$ cat config.mk
export PLATFORM = asap7
export DESIGN_NAME = split_n_flat
export DESIGN_NICKNAME = d
export VERILOG_FILES = /design/src/rtl/split_n_if.sv /design/src/rtl/split_n.sv /design/src/flat_wrapper.sv
export SDC_FILE = /design/constraint.sdc
export NUM_CORES = 1
export LEC_CHECK = 0
export BUFFER_PORTS_ARGS = -buffer_cell BUFx4_ASAP7_75t_R
export CORE_MARGIN = 1
export CORE_UTILIZATION = 56
export CORNER = TC
export CTS_CLUSTER_DIAMETER = 50
export CTS_CLUSTER_SIZE = 25
export DETAILED_ROUTE_END_ITERATION = 16
export GPL_ROUTABILITY_DRIVEN = 0
export HOLD_SLACK_MARGIN = 15.0
export PLACE_DENSITY = 0.79
export SLEW_MARGIN = 10
export SYNTH_ARGS = -nofsm -noshare
export SYNTH_HDL_FRONTEND = slang
export SYNTH_SLANG_ARGS = --single-unit
export TNS_END_PERCENT = 20
$ cat constraint.sdc
# times in ps, capacitances in fF
create_clock -name CLK -period 370 [get_ports CLK]
set_clock_uncertainty 20 [all_clocks]
set_input_delay 37 -clock CLK [delete_from_list [all_inputs] [get_ports CLK]]
set_output_delay 37 -clock CLK [all_outputs]
set_load 2 [all_outputs]
$ cat src/rtl/split_n_if.sv
// Bundle of channels around split_n: token input L, destination select, the
// per-output R channels and the illegal-select status.
interface split_n_if #(
  parameter int WIDTH = 2,
  parameter int NOUT  = 2
);
  // Valid/ready: a token moves on a rising edge where valid and ready are both
  // high. The producer holds data stable while valid=1 and ready=0.
  logic [WIDTH-1:0]      l_data;
  logic                  l_valid;
  logic                  l_ready;
  logic [NOUT-1:0]       sel;
  logic                  sel_valid;
  logic                  sel_ready;
  logic [NOUT*WIDTH-1:0] r_data;
  logic [NOUT-1:0]       r_valid;
  logic [NOUT-1:0]       r_ready;
  logic                  sel_err;
  logic [7:0]            err_count;

  modport slave (
    input  l_data, l_valid, sel, sel_valid, r_ready,
    output l_ready, sel_ready, r_data, r_valid, sel_err, err_count
  );

  modport master (
    output l_data, l_valid, sel, sel_valid, r_ready,
    input  l_ready, sel_ready, r_data, r_valid, sel_err, err_count
  );
endinterface

$ cat src/rtl/split_n.sv
// N-way token split with one FIFO per output. L and select are consumed
// together; legal tokens go to every selected output atomically, illegal ones are counted.
module split_n #(
  parameter int WIDTH     = 2,
  parameter int NOUT      = 2,
  parameter int DEPTH     = 2,
  parameter int MULTICAST = 0
) (
  input  logic     CLK,
  input  logic     RESET_N,
  split_n_if.slave s
);
  localparam int AW = $clog2(DEPTH);
  localparam int CW = AW + 1;

  logic            r_run;
  logic            r_sel_err;
  logic [7:0]      r_err_count;
  logic [NOUT-1:0] w_space;
  logic            w_multi;
  logic            w_illegal;
  logic            w_fire;

  assign w_multi   = |(s.sel & (s.sel - NOUT'(1)));
  assign w_illegal = (s.sel == '0) | ((MULTICAST == 0) & w_multi);
  // Space only from registered counts, so r_ready never reaches l_ready.
  assign w_fire    = r_run & s.l_valid & s.sel_valid & (w_illegal | (&(w_space | ~s.sel)));

  assign s.l_ready   = w_fire;
  assign s.sel_ready = w_fire;
  assign s.sel_err   = r_sel_err;
  assign s.err_count = r_err_count;

  always_ff @(posedge CLK or negedge RESET_N) begin
    if (!RESET_N) begin
      r_run       <= 1'b0;
      r_sel_err   <= 1'b0;
      r_err_count <= '0;
    end else begin
      r_run     <= 1'b1;
      r_sel_err <= w_fire & w_illegal;
      if (w_fire && w_illegal && r_err_count != 8'hFF) begin
        r_err_count <= r_err_count + 8'd1;
      end
    end
  end

  for (genvar i = 0; i < NOUT; i++) begin : g_out
    logic [WIDTH-1:0] r_mem [DEPTH];
    logic [AW-1:0]    r_wr_ptr;
    logic [AW-1:0]    r_rd_ptr;
    logic [CW-1:0]    r_count;
    logic             w_push;
    logic             w_pop;

    assign w_space[i] = (r_count < CW'(DEPTH));
    assign w_push     = w_fire & ~w_illegal & s.sel[i];
    assign w_pop      = (r_count != '0) & s.r_ready[i];

    always_ff @(posedge CLK or negedge RESET_N) begin
      if (!RESET_N) begin
        for (int k = 0; k < DEPTH; k++) begin
          r_mem[k] <= '0;
        end
        r_wr_ptr <= '0;
        r_rd_ptr <= '0;
        r_count  <= '0;
      end else begin
        if (w_push) begin
          r_mem[r_wr_ptr] <= s.l_data;
          r_wr_ptr        <= r_wr_ptr + AW'(1);
        end
        if (w_pop) begin
          r_rd_ptr <= r_rd_ptr + AW'(1);
        end
        if (w_push && !w_pop) begin
          r_count <= r_count + CW'(1);
        end else if (!w_push && w_pop) begin
          r_count <= r_count - CW'(1);
        end
      end
    end

    assign s.r_valid[i]                = (r_count != '0);
    assign s.r_data[i*WIDTH +: WIDTH]  = r_mem[r_rd_ptr];
  end
endmodule

$ cat src/flat_wrapper.sv
// flat-port wrapper written by rule: the top's interface ports become plain ports
module split_n_flat 
#(
  parameter int WIDTH     = 2,
  parameter int NOUT      = 2,
  parameter int DEPTH     = 2,
  parameter int MULTICAST = 0
)
  (CLK, RESET_N, s_l_data, s_l_valid, s_sel, s_sel_valid, s_r_ready, s_l_ready, s_sel_ready, s_r_data, s_r_valid, s_sel_err, s_err_count);
  split_n_if #(.WIDTH(WIDTH), .NOUT(NOUT)) s_i ();
  input  logic CLK;
  input  logic RESET_N;
  input wire logic [$bits(s_i.l_data)-1:0] s_l_data;
  input wire logic [$bits(s_i.l_valid)-1:0] s_l_valid;
  input wire logic [$bits(s_i.sel)-1:0] s_sel;
  input wire logic [$bits(s_i.sel_valid)-1:0] s_sel_valid;
  input wire logic [$bits(s_i.r_ready)-1:0] s_r_ready;
  output wire logic [$bits(s_i.l_ready)-1:0] s_l_ready;
  output wire logic [$bits(s_i.sel_ready)-1:0] s_sel_ready;
  output wire logic [$bits(s_i.r_data)-1:0] s_r_data;
  output wire logic [$bits(s_i.r_valid)-1:0] s_r_valid;
  output wire logic [$bits(s_i.sel_err)-1:0] s_sel_err;
  output wire logic [$bits(s_i.err_count)-1:0] s_err_count;
  assign s_i.l_data = s_l_data;
  assign s_i.l_valid = s_l_valid;
  assign s_i.sel = s_sel;
  assign s_i.sel_valid = s_sel_valid;
  assign s_i.r_ready = s_r_ready;
  assign s_l_ready = s_i.l_ready;
  assign s_sel_ready = s_i.sel_ready;
  assign s_r_data = s_i.r_data;
  assign s_r_valid = s_i.r_valid;
  assign s_sel_err = s_i.sel_err;
  assign s_err_count = s_i.err_count;
  split_n #(.WIDTH(WIDTH), .NOUT(NOUT), .DEPTH(DEPTH), .MULTICAST(MULTICAST)) u_core (.CLK(CLK), .RESET_N(RESET_N), .s(s_i));
endmodule
# [After elaboration in Yosys (flattened, before gate mapping)]
# Index checks and enable logic that the tools add are counted.
[word_totals] out_inout_bits=17 elab_cells=86 mem_bits_ro=0 ramBits=0 n_memories=0 in_bits=10 latch_bits=0 reg_bits=26
[classes] n_div=0 bitwise_logic=19 mul=0 shift=0 n_addsub=10 mux=16 n_eq_ne=1 n_reduce_logical=19 magnitude_cmp=8
[ops] op="$mux W2" n=12
[ops] op="$and A1 B1 Y1" n=9
[ops] op="$add A8 B1 Y8 const B" n=1
[ops] op="$bwmux W4" n=2
[ops] op="$ge A2 B2 Y1 const B" n=4
[ops] op="$logic_and A1 B1 Y1" n=8
[ops] op="$ne A8 B8 Y1 const B" n=1
[ops] op="$not A1 Y2" n=4
[ops] op="$reduce_bool A2 Y1" n=4
[ops] op="$sub A2 B1 Y2 const B" n=3
[ops] op="$add A1 B1 Y1 const B" n=4
[ops] op="$add A2 B1 Y2 const B" n=2
[ops] op="$demux W2 S1" n=2
[ops] op="$logic_not A1 Y1" n=4
[ops] op="$lt A2 B1 Y1 const B" n=2
[ops] op="$lt A2 B2 Y1 const B" n=2
[ops] op="$and A2 B2 Y2" n=1
[ops] op="$logic_not A2 Y1" n=1
[ops] op="$not A2 Y2" n=1
[ops] op="$or A1 B1 Y1" n=2
[ops] op="$or A2 B2 Y2" n=1
[ops] op="$reduce_and A2 Y1" n=1
[ops] op="$reduce_or A2 Y1" n=1
[ops] op="$not A1 Y1" n=1

# [Logic depth before layout (Yosys ltp)]
# Gate-level depths: netlist (run 1).
[logic_depth] word_depth=12 ltp_mapped=4 mapped_depth_nobuf=4

# [Least setup slack after synthesis (run 1)]
# No wires, ideal clock.
[synth_path] path_kind="reg-to-reg" start="register u_core.r_err_count[1], in the netlist u_core.s.err_count[1]" end="register u_core.r_err_count[7], in the netlist u_core.s.err_count[7]" path_stages_with_launch=5 period_less_slack_ps=271.0 t_arrival_ps=222.5 setup_ps=28.5 required_ps=321.5 n_path_buf=0 slack_ps=99.0 cell_sequence="DFFASRHQNx1 > OR5x1 > OR4x1 > OR3x1 > NAND2x1"
[synth_via] elab_chain_cells=2 word_cells_on_any_way=3 classes_between="add/sub (1); eq/ne (1); reduce/logical (1)"
[synth_lines] item="from (decl)" line_no="split_n.sv:18" source="logic [7:0] r_err_count;"
[synth_lines] item="from (signal assigned)" line_no="split_n.sv:43" source="r_err_count <= r_err_count + 8'd1;"
[synth_lines] item="parallel branches: the longest is 2 deep, another holds $add A8 B1 Y8"
# Parallel ways; which one is timed is not known.
# A chain may end at the register's enable or synchronous reset.

# [Final worst setup path (run 1)]
[layout_path] start="register u_core.r_run" end="output port s_sel_ready"
[layout_via] elab_chain_cells=3
[layout_lines] item="from (decl)" line_no="split_n.sv:16" source="logic r_run;"
[layout_lines] item="from (signal assigned)" line_no="split_n.sv:36" source="r_run <= 1'b0;"
[layout_lines] item="from (signal assigned)" line_no="split_n.sv:40" source="r_run <= 1'b1;"
[layout_lines] item="$and A1 B1 Y1 (3 in a row)" line_no="split_n.sv:27" source="assign w_fire = r_run & s.l_valid & s.sel_valid & (w_illegal | (&(w_space | ~s.sel)));"
[layout_lines] item="to (decl)" line_no="flat_wrapper.sv:19" source="output wire logic [$bits(s_i.sel_ready)-1:0] s_sel_ready;"
# Every way passes these cells.

==> metrics.json, run 1 <==
{
  "cp.depth": 3,
  "cp_cell_sequence": "INVx1 > AND4x1 > BUFx4",
  "mostFrequentLayoutCells": "27 x TIEHIx1_ASAP7_75t_R, 26 x BUFx4_ASAP7_75t_R, 26 x DFFASRHQNx1_ASAP7_75t_R",
  "critical_path.reg2reg.endpoint": "u_core.s.err_count[7]",
  "worst_pin_slew_ps": 116.4,
  "register_clock_pin_slew_on_the_reported_worst_setup_and_hold_paths_ps": 39,
  "final_layout_net_count": 211,
  "power.share.sequential_pct": 46.1,
  "worstSkewPairLatency_ps": 48,
  "synth-seq-area-share_pct": 49.71,
  "worst_slew_margin_rel_pct": 63.63,
  "grt_use_total_pct": 6.998,
  "grt_max_degree": 27,
  "htree_num_levels": 1,
  "leakagePower_uw": 0.01749,
  "most_common_library_cell_in_the_layout_ignoring_fill_and_taps": "TIEHIx1_ASAP7_75t_R",
  "peakVddDrop_mv": 9.158,
  "std_cell_rows": 21,
  "number_of_global_route_vias_before_repair": 1341,
  "syn_to_final_growth_pct": 28.97,
  "cts_buffers": 3,
  "tritoncts": "built",
  "coreArea_um2": 33.37,
  "source_of_the_worst_hold_timing_path": "s_r_ready[1]",
  "routed-via-count": 1378,
  "timing.critical_path.slowest_stage_cell": "DFFASRHQNx1_ASAP7_75t_R",
  "post_synth.cell_area_avg_um2": 0.1447,
  "route.detailed.drc": 0,
  "design_power_total_uw": 337.8,
  "boundaryPins": 27,
  "power.density_cell_area_nw_per_um2": 13210,
  "setup-tns-final_ps": 0,
  "cp_data_arrival_time_ps": 232,
  "period_share_pct": 78.04,
  "critical_path_peak_fanout": 6,
  "hpwl_um": 260.8,
  "fp.dieArea_um2": 63.20,
  "internal_power_uw": 218.3,
  "power.switching_uw": 119.5,
  "effective_utilization_at_floorplan_pct": 59.41,
  "outcome": "complete, no violations",
  "netSwitchingFraction_pct": 35.37,
  "critical_path.max_stage_delay_ps": 87,
  "postSynthRegisterBits": 26,
  "timing.fmax_ghz": 3.463,
  "ctsLongestPathBuffers": 2,
  "cap_viol_max_count": 0,
  "rrSetupSlack_ps": 89,
  "worst_path_dominant_cell_family": "flip-flops",
  "numPortBuffers": 26,
  "route.final.wire_length_um": 334,
  "worst_r2r_path_depth": 4,
  "crit_path_start_kind": "register",
  "post_route_cells_drive_above_1_share_pct": 32.16,
  "critical_path.endpoint_type": "output port",
  "dr.pass1.iters": 2,
  "cts_setup_buffers": 0,
  "drv_slew": 0,
  "gr-total-overflow": 0,
  "power_frac_comb_pct": 44.6,
  "detailed_route_vias_per_instance": 5.718,
  "final-setup-viol-count": 0,
  "floorplan.die.width_um": 7.950,
  "cts_resized": 0,
  "fill_cells": 176,
  "netlist_area_um2": 19.83,
  "number_of_diodes": 0,
  "timing.setup.critical_path_class": "register to output port",
  "final.min_clock_period_ps": 288.7,
  "worst_hold_path_endpoint": "u_core.g_out[1].r_count[0]",
  "final-hold-violation-count": 0,
  "rsz0062_at_grt": "no",
  "critical_path_required_ps": 313,
  "yosys.cell_types.count": 22,
  "path_buf_inv": 2,
  "ys_dominant_reg_cell": "DFFASRHQNx1_ASAP7_75t_R",
  "final_antenna_net_count": 0,
  "avgRoutedWirePerCell_um": 1.386,
  "synth_async_sr_flop_share_pct": 100.0,
  "die-height_um": 7.950,
  "first_pass_grt_wire_length_um": 558,
  "cts_num_sinks": 26,
  "fin_worst_hold_slack_ps": 19.65,
  "worst_hold_path.num_cells": 4,
  "clkPwrFrac_pct": 9.3,
  "timing.hold.worst.class": "primary input to register",
  "ys_warn_count": 1,
  "crit-reg2reg-launch": "u_core.s.err_count[1]",
  "clock_tree.root_cell": "BUFx2_ASAP7_75t_R",
  "netlist_instances": 137,
  "first_iter_violations": 16
}
[how the worst max path moves through the flow]
stage,slack (ps),to,from
6_report,81,s_sel_ready,u_core.r_run
2_1_floorplan,99,u_core.s.err_count[7],u_core.s.err_count[1]
3_5_place_dp,89,u_core.s.err_count[7],u_core.s.err_count[1]
3_3_place_gp,93,u_core.s.err_count[7],u_core.s.err_count[1]
4_1_cts,82,s_sel_ready,u_core.r_run
5_1_grt,72,s_l_ready,u_core.r_run
[state kept, by name, indices dropped and copies added, names as in the netlist]
register and flops:
u_core.g_out.r_wr_ptr 2, u_core.g_out.r_rd_ptr 2, u_core.r_run 1, u_core.g_out.r_mem 8
u_core.s.sel_err 1, u_core.g_out.r_count 4, u_core.s.err_count 8
[cell type report]
type | count | area [um2] | share of cell area [%]
clock buffers | 3 | 0.2187 | 0.8552
inverters | 23 | 1.006 | 3.934
multi-input cells | 84 | 8.704 | 34.04
flip-flops and latches | 26 | 9.856 | 38.54
well taps | 42 | 1.225 | 4.789
tie cells | 27 | 1.181 | 4.618
repair buffers | 36 | 3.383 | 13.23
[Yosys cell counts (2+ instances only)]
cell type | instances | area [um2]
AND2x2_ASAP7_75t_R | 5 | 0.4374
AND3x1_ASAP7_75t_R | 8 | 0.6998
AND4x1_ASAP7_75t_R | 2 | 0.2041
AND5x1_ASAP7_75t_R | 3 | 0.3499
AO21x1_ASAP7_75t_R | 10 | 0.8748
BUFx2_ASAP7_75t_R | 3 | 0.2187
DFFASRHQNx1_ASAP7_75t_R | 26 | 9.856
INVx1_ASAP7_75t_R | 23 | 1.006
NAND2x1_ASAP7_75t_R | 15 | 1.312
NOR2x1_ASAP7_75t_R | 5 | 0.4374
OA21x2_ASAP7_75t_R | 8 | 0.8165
OR3x1_ASAP7_75t_R | 6 | 0.5249
OR4x1_ASAP7_75t_R | 4 | 0.4082
OR5x1_ASAP7_75t_R | 3 | 0.3499
XNOR2x2_ASAP7_75t_R | 9 | 1.443
[worst min-delay path: cells and delay by family]
family          cells  cell delay [ps]
simple gates        1               12
buf+inv             2               36
compound gates      1               24
[timing repair]
action	in CTS	in global routing
setup endpoints to repair	0	0
hold endpoints to repair	37	1
hold buffers	9	1
[through the flow]
stage / cell area [um2] / util, % / std cells / setup slack, ps
6_report: 25.57 / 76.63 / 241 / 81.26
5_1_grt: 25.57 / 76.63 / 241 / 72.37
4_1_cts: 25.50 / 76.41 / 240 / 81.68
3_5_place_dp: 24.63 / 73.79 / 228 / 89.44
3_3_place_gp: 24.63 / 73.79 / 228 / 92.77
2_1_floorplan: 20.97 / - / 163 / 98.99
[power groups by stage]
stage          Combinational (uW)  Sequential, uW  Clock, uW
2_1_floorplan                 112             149          0
3_3_place_gp                  148             158          0
3_5_place_dp                  149             159          0
4_1_cts                       151             156       31.7
5_1_grt                       157             159       33.8
6_report                      151             156       31.3
[metal layers]
layer / routed length, um / up-vias / track usage, %
M3: 158 / 65 / 13.81
M1: - / 552 / -
M5: 11 / 0 / 1.983
M7: 0 / - / 0
M4: 35 / 13 / 2.801
M2: 128 / 748 / 15.84
M6: 0 / 0 / 0
[cell families after synthesis]
group,share of synthesized area (%)
flip-flops,49.71
XOR/XNOR,8.088
AO/OA/AOI/OAI,10.59
other,0.2206
AND/OR/NAND/NOR,25.22
buffers and inverters,6.176
Note: power is estimated with default switching activity, not from simulation.
==> run 2: changes to the inputs <==
- ABC_AREA: unset -> 1
- CORE_UTILIZATION: 56 -> 57
- clock period: 370 -> 280 ps (I/O delays scaled with it)
==> run 2 against run 1 <==
Net effect:
- sequential share of layout area decreased by 6.0 points
- core utilization increased by 0.48 points
- critical path depth increased by 2
- worst hold slack got worse by 1.9 ps
- wire length increased by 11%
- critical path type unchanged
- critical endpoint is now s_l_ready
- largest cell class is now multi-input combinational cells
- largest power group is now combinational logic
==> metrics.json, run 2 <==
{
  "outcome": "complete, no violations",
  "timing.fmax_ghz": 3.710,
  "timing.hold.worst.class": "primary input to register",
  "synth-seq-area-share": {"value": 42.81, "unit": "%", "change": "-6.9 points"},
  "gr-total-overflow": {"value": 0, "change": "unchanged"},
  "first_pass_grt_wire_length": {"value": 641, "unit": "um", "change": "+15%"},
  "final-hold-violation-count": {"value": 0, "change": "unchanged"},
  "setup-tns-final": {"value": 0, "unit": "ps", "change": "unchanged"},
  "final_layout_net_count": {"value": 252, "change": "+19%"},
  "routed-via-count": {"value": 1536, "change": "+11%"},
  "syn_to_final_growth_pct": 31.41,
  "final_antenna_net_count": {"value": 0, "change": "unchanged"},
  "first_iter_violations": {"value": 16, "change": "unchanged"},
  "fin_util": {"value": 77.11, "unit": "%", "change": "+0.48 points"},
  "fp.dieArea": {"value": 69.81, "unit": "um2", "change": "+10%"},
  "synth_top_area_share": {"value": 42.81, "unit": "%", "change": "-6.9 points"},
  "cts_num_sinks": {"value": 26, "change": "unchanged"},
  "ys_dominant_reg_cell": "DFFASRHQNx1_ASAP7_75t_R",
  "netlist_instances": {"value": 163, "change": "+19%"},
  "route.detailed.drc": {"value": 0, "change": "unchanged"},
  "effective_utilization_at_floorplan": {"value": 58.68, "unit": "%", "change": "-0.74 points"},
  "critical_path_peak_fanout": {"value": 4, "change": "-2"},
  "std_cell_rows": {"value": 23, "change": "+9.5%"},
  "crit_path_start_kind": "register",
  "peakVddDrop": {"value": 4.503, "unit": "mV", "change": "-51%"},
  "worstSkewPairLatency": {"value": 49, "unit": "ps", "change": "about the same"},
  "floorplan.die.width": {"value": 8.355, "unit": "um", "change": "+5.1%"},
  "post-synth-top-count-cell": "NAND2x1_ASAP7_75t_R",
  "grt_use_total": {"value": 7.193, "unit": "%", "change": "+0.19 points"},
  "rsz0062_at_grt": "no",
  "timing.setup.critical_path_class": "register to output port",
  "final-instance-count-excl-fill": {"value": 287, "change": "+19%"},
  "clock_tree.root_cell": "BUFx2_ASAP7_75t_R",
  "design_power_total": {"value": 467.6, "unit": "uW", "change": "+38%"},
  "ctsLongestPathBuffers": {"value": 2, "change": "unchanged"},
  "synth_top_cells_by_count": "38 x NAND2x1_ASAP7_75t_R, 26 x DFFASRHQNx1_ASAP7_75t_R, 25 x INVx1_ASAP7_75t_R",
  "hpwl": {"value": 296.2, "unit": "um", "change": "+14%"},
  "detailed_route_vias_per_instance": {"value": 5.352, "change": "-6.4%"},
  "die-height": {"value": 8.355, "unit": "um", "change": "+5.1%"},
  "most_common_library_cell_in_the_layout_ignoring_fill_and_taps": "NAND2x1_ASAP7_75t_R",
  "power.density_cell_area": {"value": 15450, "unit": "nW/um2", "change": "+17%"},
  "avgRoutedWirePerCell": {"value": 1.293, "unit": "um", "change": "-6.7%"},
  "worst_pin_slew": {"value": 111.8, "unit": "ps", "change": "-4.585 ps"},
  "mostFrequentLayoutCells": "38 x NAND2x1_ASAP7_75t_R, 27 x TIEHIx1_ASAP7_75t_R, 26 x BUFx4_ASAP7_75t_R, 26 x DFFASRHQNx1_ASAP7_75t_R, 25 x INVx1_ASAP7_75t_R",
  "drv_slew": {"value": 0, "change": "unchanged"},
  "ys_warn_count": {"value": 1, "change": "unchanged"},
  "postSynthRegisterBits": {"value": 26, "change": "unchanged"},
  "yosys.cell_types.count": {"value": 23, "change": "+4.5%"},
  "route.final.wire_length": {"value": 371, "unit": "um", "change": "+11%"},
  "final.min_clock_period_ps": 269.6,
  "number_of_global_route_vias_before_repair": {"value": 1532, "change": "+14%"},
  "number_of_diodes": {"value": 0, "change": "unchanged"},
  "cap_viol_max_count": {"value": 0, "change": "unchanged"},
  "coreArea": {"value": 39.23, "unit": "um2", "change": "+18%"},
  "post_route_cells_drive_above_1_share": {"value": 31.54, "unit": "%", "change": "-0.63 points"},
  "synth_area_leader_cell": "DFFASRHQNx1_ASAP7_75t_R",
  "final-setup-viol-count": {"value": 0, "change": "unchanged"},
  "numPortBuffers": {"value": 26, "change": "unchanged"},
  "dr.pass1.iters": {"value": 3, "change": "+1"},
  "cts_buffers": {"value": 3, "change": "unchanged"},
  "cp_data_arrival_time": {"value": 222, "unit": "ps", "change": "-10 ps"},
  "grt_max_degree": {"value": 27, "change": "unchanged"},
  "placedCellCount": {"value": 262, "change": "+15%"},
  "register_clock_pin_slew_on_the_reported_worst_setup_and_hold_paths": {"value": 42, "unit": "ps", "change": "+3 ps"},
  "leakagePower": {"value": 0.02178, "unit": "uW", "change": "+25%"},
  "worst_r2r_path_depth": {"value": 7, "change": "+3"},
  "period_share_pct": 96.27,
  "critical_path_required": {"value": 232, "unit": "ps", "change": "-81 ps"},
  "htree_num_levels": {"value": 1, "change": "unchanged"},
  "netlist_area": {"value": 23.02, "unit": "um2", "change": "+16%"},
  "tritoncts": "built",
  "critical_path.endpoint_type": "output port",
  "cts_resized": {"value": 0, "change": "unchanged"},
  "boundaryPins": {"value": 27, "change": "unchanged"},
  "synth_area_leaders": "DFFASRHQNx1_ASAP7_75t_R 43%, NAND2x1_ASAP7_75t_R 14%, XOR2x2_ASAP7_75t_R 7.7%",
  "worst_slew_margin_rel": {"value": 65.06, "unit": "%", "change": "+1.4 points"},
  "post_synth.cell_area_avg": {"value": 0.1412, "unit": "um2", "change": "-2.4%"},
  "worst_hold_path.num_cells": {"value": 5, "change": "+1"},
  "synth_async_sr_flop_share": {"value": 100.0, "unit": "%", "change": "unchanged"}
}
[run 2: layout make-up]
cell class | instances | area (um2)
fill | 204 | 8.981
timing repair buffer | 50 | 4.578
inverter | 29 | 1.356
clock buffer | 4 | 0.3937
sequential | 26 | 9.856
tie | 27 | 1.181
tap | 46 | 1.341
multi-input combinational | 105 | 11.55
[run 2: cells by family (layout without fill, tap and decap cells)]
| kind of cell | after synthesis | in the layout | share of synthesized area, % |
|---|---|---|---|
| AND/OR/NAND/NOR | 62 | 62 | 26.54 |
| flip-flops | 26 | 26 | 42.81 |
| XOR/XNOR | 13 | 13 | 9.120 |
| AO/OA/AOI/OAI | 30 | 30 | 14.50 |
| buffers and inverters | 31 | 83 | 6.840 |
| other | 1 | 27 | 0.1900 |
[run 2: worst max-delay path: stages (launching register included)]
cell and delay, ps:
DFFASRHQNx1_ASAP7_75t_R 70, INVx1_ASAP7_75t_R 23, NAND2x1_ASAP7_75t_R 13, NAND2x1_ASAP7_75t_R 13, AOI21x1_ASAP7_75t_R 18, BUFx4_ASAP7_75t_R 34
[run 2: worst paths after layout]
| kind | start | to | slack [ps] |
|---|---|---|---|
| min in group asynchronous | RESET_N | u_core.s.err_count[4] | 22 |
| setup reg to reg | u_core.r_run | u_core.g_out[0].r_mem[0] | 12 |
| max in group asynchronous | RESET_N | u_core.g_out[1].r_mem[1] | 189 |
| hold reg to reg | u_core.s.err_count[7] | u_core.s.err_count[7] | 44 |
| hold / removal | s_r_ready[1] | u_core.g_out[1].r_count[1] | 18 |
| setup / recovery | u_core.g_out[0].r_count[1] | s_l_ready | 10 |
[run 2: power by group]
group          leakage [uW]  switching [uW]  total (uW)  internal, uW
clock              0.000443            31.3        54.4          23.1
combinational        0.0169             106         227           121
sequential          0.00445            37.0         187           150
total                0.0218             174         468           294
[run 2: repair_timing]
action	in CTS	in global routing
cloned	0	0
setup endpoints to repair	2	1
setup buffers	4	1
pin swaps	1	1
endpoints found under the hold margin	40	0
hold buffers	16	0
[run 2: stage by stage]
| step | hold WS [ps] | instance area (um2) | worst slack (ps) |
|---|---|---|---|
| after floorplan | -13.16 | 24.16 | 23.64 |
| after global placement | 21.45 | 28.20 | 13.72 |
| after detailed placement | 21.52 | 28.20 | 11.85 |
| after CTS | 15.52 | 30.11 | 8.803 |
| after global routing | 16.46 | 30.25 | 1.412 |
| final | 17.78 | 30.25 | 10.44 |
[run 2: metal layers]
metal | routed length [um] | global-route usage, % | up-vias | part of all wire (%)
M7 | 0 | 0 | - | 0
M6 | 0 | 0 | 0 | 0
M5 | 8 | 1.334 | 0 | 2.2
M4 | 29 | 2.178 | 17 | 7.8
M3 | 203 | 16.46 | 74 | 55
M2 | 131 | 14.85 | 823 | 35
M1 | - | - | 622 | -
==> run 3: changes to the inputs <==
- MAX_ROUTING_LAYER: unset -> M5
==> run 3 against run 2 <==
Net effect:
- combinational power about the same
- critical path type is now register to register
- clock power fell by 15%
- die area stayed put
==> metrics.json, run 3 (synthesized netlist as in run 2, its figures left out) <==
{
  "outcome": "complete, no violations",
  "setup-tns-final": {"value": 0, "unit": "ps", "change": "unchanged"},
  "crit_path_start_kind": "register",
  "cp_data_arrival_time": {"value": 282, "unit": "ps", "change": "+60 ps"},
  "m4_length": {"value": 18, "unit": "um", "change": "-38%"},
  "coreArea": {"value": 39.23, "unit": "um2", "change": "unchanged"},
  "number_of_diodes": {"value": 0, "change": "unchanged"},
  "dr.pass1.iters": {"value": 3, "change": "unchanged"},
  "worst_slew_margin_rel": {"value": 65.67, "unit": "%", "change": "+0.61 points"},
  "fp.dieArea": {"value": 69.81, "unit": "um2", "change": "unchanged"},
  "hpwl": {"value": 297, "unit": "um", "change": "+0.27%"},
  "final-setup-viol-count": {"value": 0, "change": "unchanged"},
  "tritoncts": "built",
  "first_iter_violations": {"value": 18, "change": "+2"},
  "final.min_clock_period": {"value": 270.0, "unit": "ps", "change": "+0.4589 ps"},
  "cts_buffers": {"value": 3, "change": "unchanged"},
  "numPortBuffers": {"value": 26, "change": "unchanged"},
  "power.switching": {"value": 176.0, "unit": "uW", "change": "+1.2%"},
  "netSwitchingFraction": {"value": 38.31, "unit": "%", "change": "+1.1 points"},
  "routed-via-count": {"value": 1516, "change": "-1.3%"},
  "timing.critical_path.slowest_stage_cell": "DFFASRHQNx1_ASAP7_75t_R",
  "critical_path.max_stage_delay": {"value": 74, "unit": "ps", "change": "+4 ps"},
  "gr-total-overflow": {"value": 0, "change": "unchanged"},
  "avgRoutedWirePerCell": {"value": 1.306, "unit": "um", "change": "+1.0%"},
  "route.final.wire_length": {"value": 376, "unit": "um", "change": "+1.3%"},
  "critical_path.endpoint_type": "register",
  "mostFrequentLayoutCells": "38 x NAND2x1_ASAP7_75t_R, 27 x TIEHIx1_ASAP7_75t_R, 26 x BUFx4_ASAP7_75t_R, 26 x DFFASRHQNx1_ASAP7_75t_R, 23 x INVx1_ASAP7_75t_R",
  "final_layout_net_count": {"value": 253, "change": "+0.40%"},
  "critical_path_required": {"value": 292, "unit": "ps", "change": "+60 ps"},
  "register_clock_pin_slew_on_the_reported_worst_setup_and_hold_paths": {"value": 44, "unit": "ps", "change": "+2 ps"},
  "effective_utilization_at_floorplan": {"value": 58.68, "unit": "%", "change": "unchanged"},
  "most_common_library_cell_in_the_layout_ignoring_fill_and_taps": "NAND2x1_ASAP7_75t_R",
  "cts_num_sinks": {"value": 26, "change": "unchanged"},
  "timing.setup.critical_path_class": "register to register",
  "m2_wire_length": {"value": 141, "unit": "um", "change": "+7.6%"},
  "clock_tree.root_cell": "BUFx2_ASAP7_75t_R",
  "power.density_cell_area": {"value": 15190, "unit": "nW/um2", "change": "-1.7%"},
  "first_pass_grt_wire_length": {"value": 656, "unit": "um", "change": "+2.3%"},
  "boundaryPins": {"value": 27, "change": "unchanged"},
  "number_of_global_route_vias_before_repair": {"value": 1568, "change": "+2.3%"},
  "worstSkewPairLatency": {"value": 51, "unit": "ps", "change": "about the same"},
  "worst_pin_slew": {"value": 109.9, "unit": "ps", "change": "-1.941 ps"},
  "rsz0062_at_grt": "no",
  "post_route_cells_drive_above_1_share": {"value": 32.64, "unit": "%", "change": "+1.1 points"},
  "fill_cells": {"value": 212, "change": "+3.9%"},
  "ctsLongestPathBuffers": {"value": 2, "change": "unchanged"},
  "htree_num_levels": {"value": 1, "change": "unchanged"},
  "cp_cell_sequence": "BUFx3 > NOR2x1 > NOR2x1 > OAI21x1 > NOR2x2 > NAND2x2 > NAND2x1 > OAI21x1",
  "final_antenna_net_count": {"value": 0, "change": "unchanged"},
  "detailed_route_vias_per_instance": {"value": 5.264, "change": "-1.6%"},
  "die-height": {"value": 8.355, "unit": "um", "change": "unchanged"},
  "floorplan.die.width": {"value": 8.355, "unit": "um", "change": "unchanged"},
  "fin_worst_hold_slack": {"value": 19.47, "unit": "ps", "change": "+1.687 ps"},
  "clkPwrFrac": {"value": 10.1, "unit": "%", "change": "-1.5 points"},
  "timing.hold.worst.class": "primary input to async pin",
  "period_share": {"value": 96.43, "unit": "%", "change": "+0.16 points"},
  "final-hold-violation-count": {"value": 0, "change": "unchanged"},
  "grt_use_total": {"value": 9.563, "unit": "%", "change": "+2.4 points"},
  "path_buf_inv": {"value": 1, "change": "-1"},
  "power.share.sequential": {"value": 40.5, "unit": "%", "change": "+0.6 points"},
  "std_cell_rows": {"value": 23, "change": "unchanged"},
  "timing.fmax": {"value": 3.703, "unit": "GHz", "change": "-0.17%"},
  "drv_slew": {"value": 0, "change": "unchanged"},
  "route.detailed.drc": {"value": 0, "change": "unchanged"},
  "grt_max_degree": {"value": 27, "change": "unchanged"},
  "peakVddDrop": {"value": 4.119, "unit": "mV", "change": "-8.5%"},
  "power_frac_comb": {"value": 49.4, "unit": "%", "change": "+0.9 points"},
  "syn_to_final_growth": {"value": 31.41, "unit": "%", "change": "unchanged"},
  "wl_m3": {"value": 206, "unit": "um", "change": "+1.5%"},
  "worst_path_dominant_cell_family": "simple AND/OR/NAND/NOR gates",
  "internal_power": {"value": 283.4, "unit": "uW", "change": "-3.5%"},
  "leakagePower": {"value": 0.02178, "unit": "uW", "change": "about the same"},
  "cap_viol_max_count": {"value": 0, "change": "unchanged"},
  "critical_path_peak_fanout": {"value": 5, "change": "+1"}
}
## run 3: per-stage QoR
stage                     instances  util, %  total power (uW)  area [um2]  setup slack [ps]
after floorplan                 189        -             344.6       24.16             23.64
after global placement          262    71.87             406.3       28.20             13.88
after detailed placement        262    71.87             410.7       28.20             11.95
after CTS                       287    76.66             459.8       30.08             6.034
after global routing            288    77.11             476.2       30.25            0.5982
final                           288    77.11             459.4       30.25             9.983
## run 3: worst paths after layout
kind / depth (start not counted) / end / slack [ps] / from
worst max-delay path: 8 / u_core.g_out[1].r_mem[3] / 10 / u_core.g_out[1].r_count[1]
worst min-delay path: 4 / u_core.s.err_count[4] / 19 / RESET_N
worst max register to register: 8 / u_core.g_out[1].r_mem[3] / 10 / u_core.g_out[1].r_count[1]
worst min register to register: 1 / u_core.s.err_count[6] / 44 / u_core.s.err_count[6]
max in group asynchronous: 4 / u_core.g_out[1].r_mem[0] / 192 / RESET_N
min in group CLK: 4 / u_core.g_out[0].r_wr_ptr / 21 / s_sel[1]
## run 3: layout make-up
| cell class | instances | area (um2) | area share (%) |
|---|---|---|---|
| tap | 46 | 1.341 | 4.434 |
| inverter | 29 | 1.385 | 4.578 |
| sequential | 26 | 9.856 | 32.58 |
| tie | 27 | 1.181 | 3.904 |
| clock buffer | 3 | 0.2187 | 0.7229 |
| timing repair buffer | 51 | 4.651 | 15.37 |
| clock inverter | 1 | 0.07290 | 0.2410 |
| multi-input combinational | 105 | 11.55 | 38.17 |
## run 3: worst min-delay path: cells and delay by family
kind | cells | cell delay [ps]
buf+inv | 4 | 104
## run 3: repair_timing
item | CTS | global route
pin swaps | 1 | 1
endpoints found under the setup margin | 2 | 8
hold buffers | 17 | 0
hold endpoints to repair | 40 | 0
setup buffers | 4 | 1
resized for setup | 0 | 2
## run 3: power by group through the flow
stage | registers, uW | logic (uW) | clock network (uW)
6_report | 186 | 227 | 46.2
4_1_cts | 186 | 228 | 46.2
3_3_place_gp | 189 | 217 | 0
5_1_grt | 189 | 238 | 48.7
2_1_floorplan | 187 | 157 | 0
3_5_place_dp | 190 | 221 | 0
## run 3: layer usage
| metal | vias to the layer above | global-route usage (%) | share of wire, % |
|---|---|---|---|
| M1 | 624 | - | - |
| M2 | 822 | 15.60 | 38 |
| M3 | 53 | 16.46 | 55 |
| M4 | 17 | 1.452 | 4.8 |
| M5 | 0 | 1.906 | 2.7 |
| M6 | 0 | - | 0 |
| M7 | - | - | 0 |
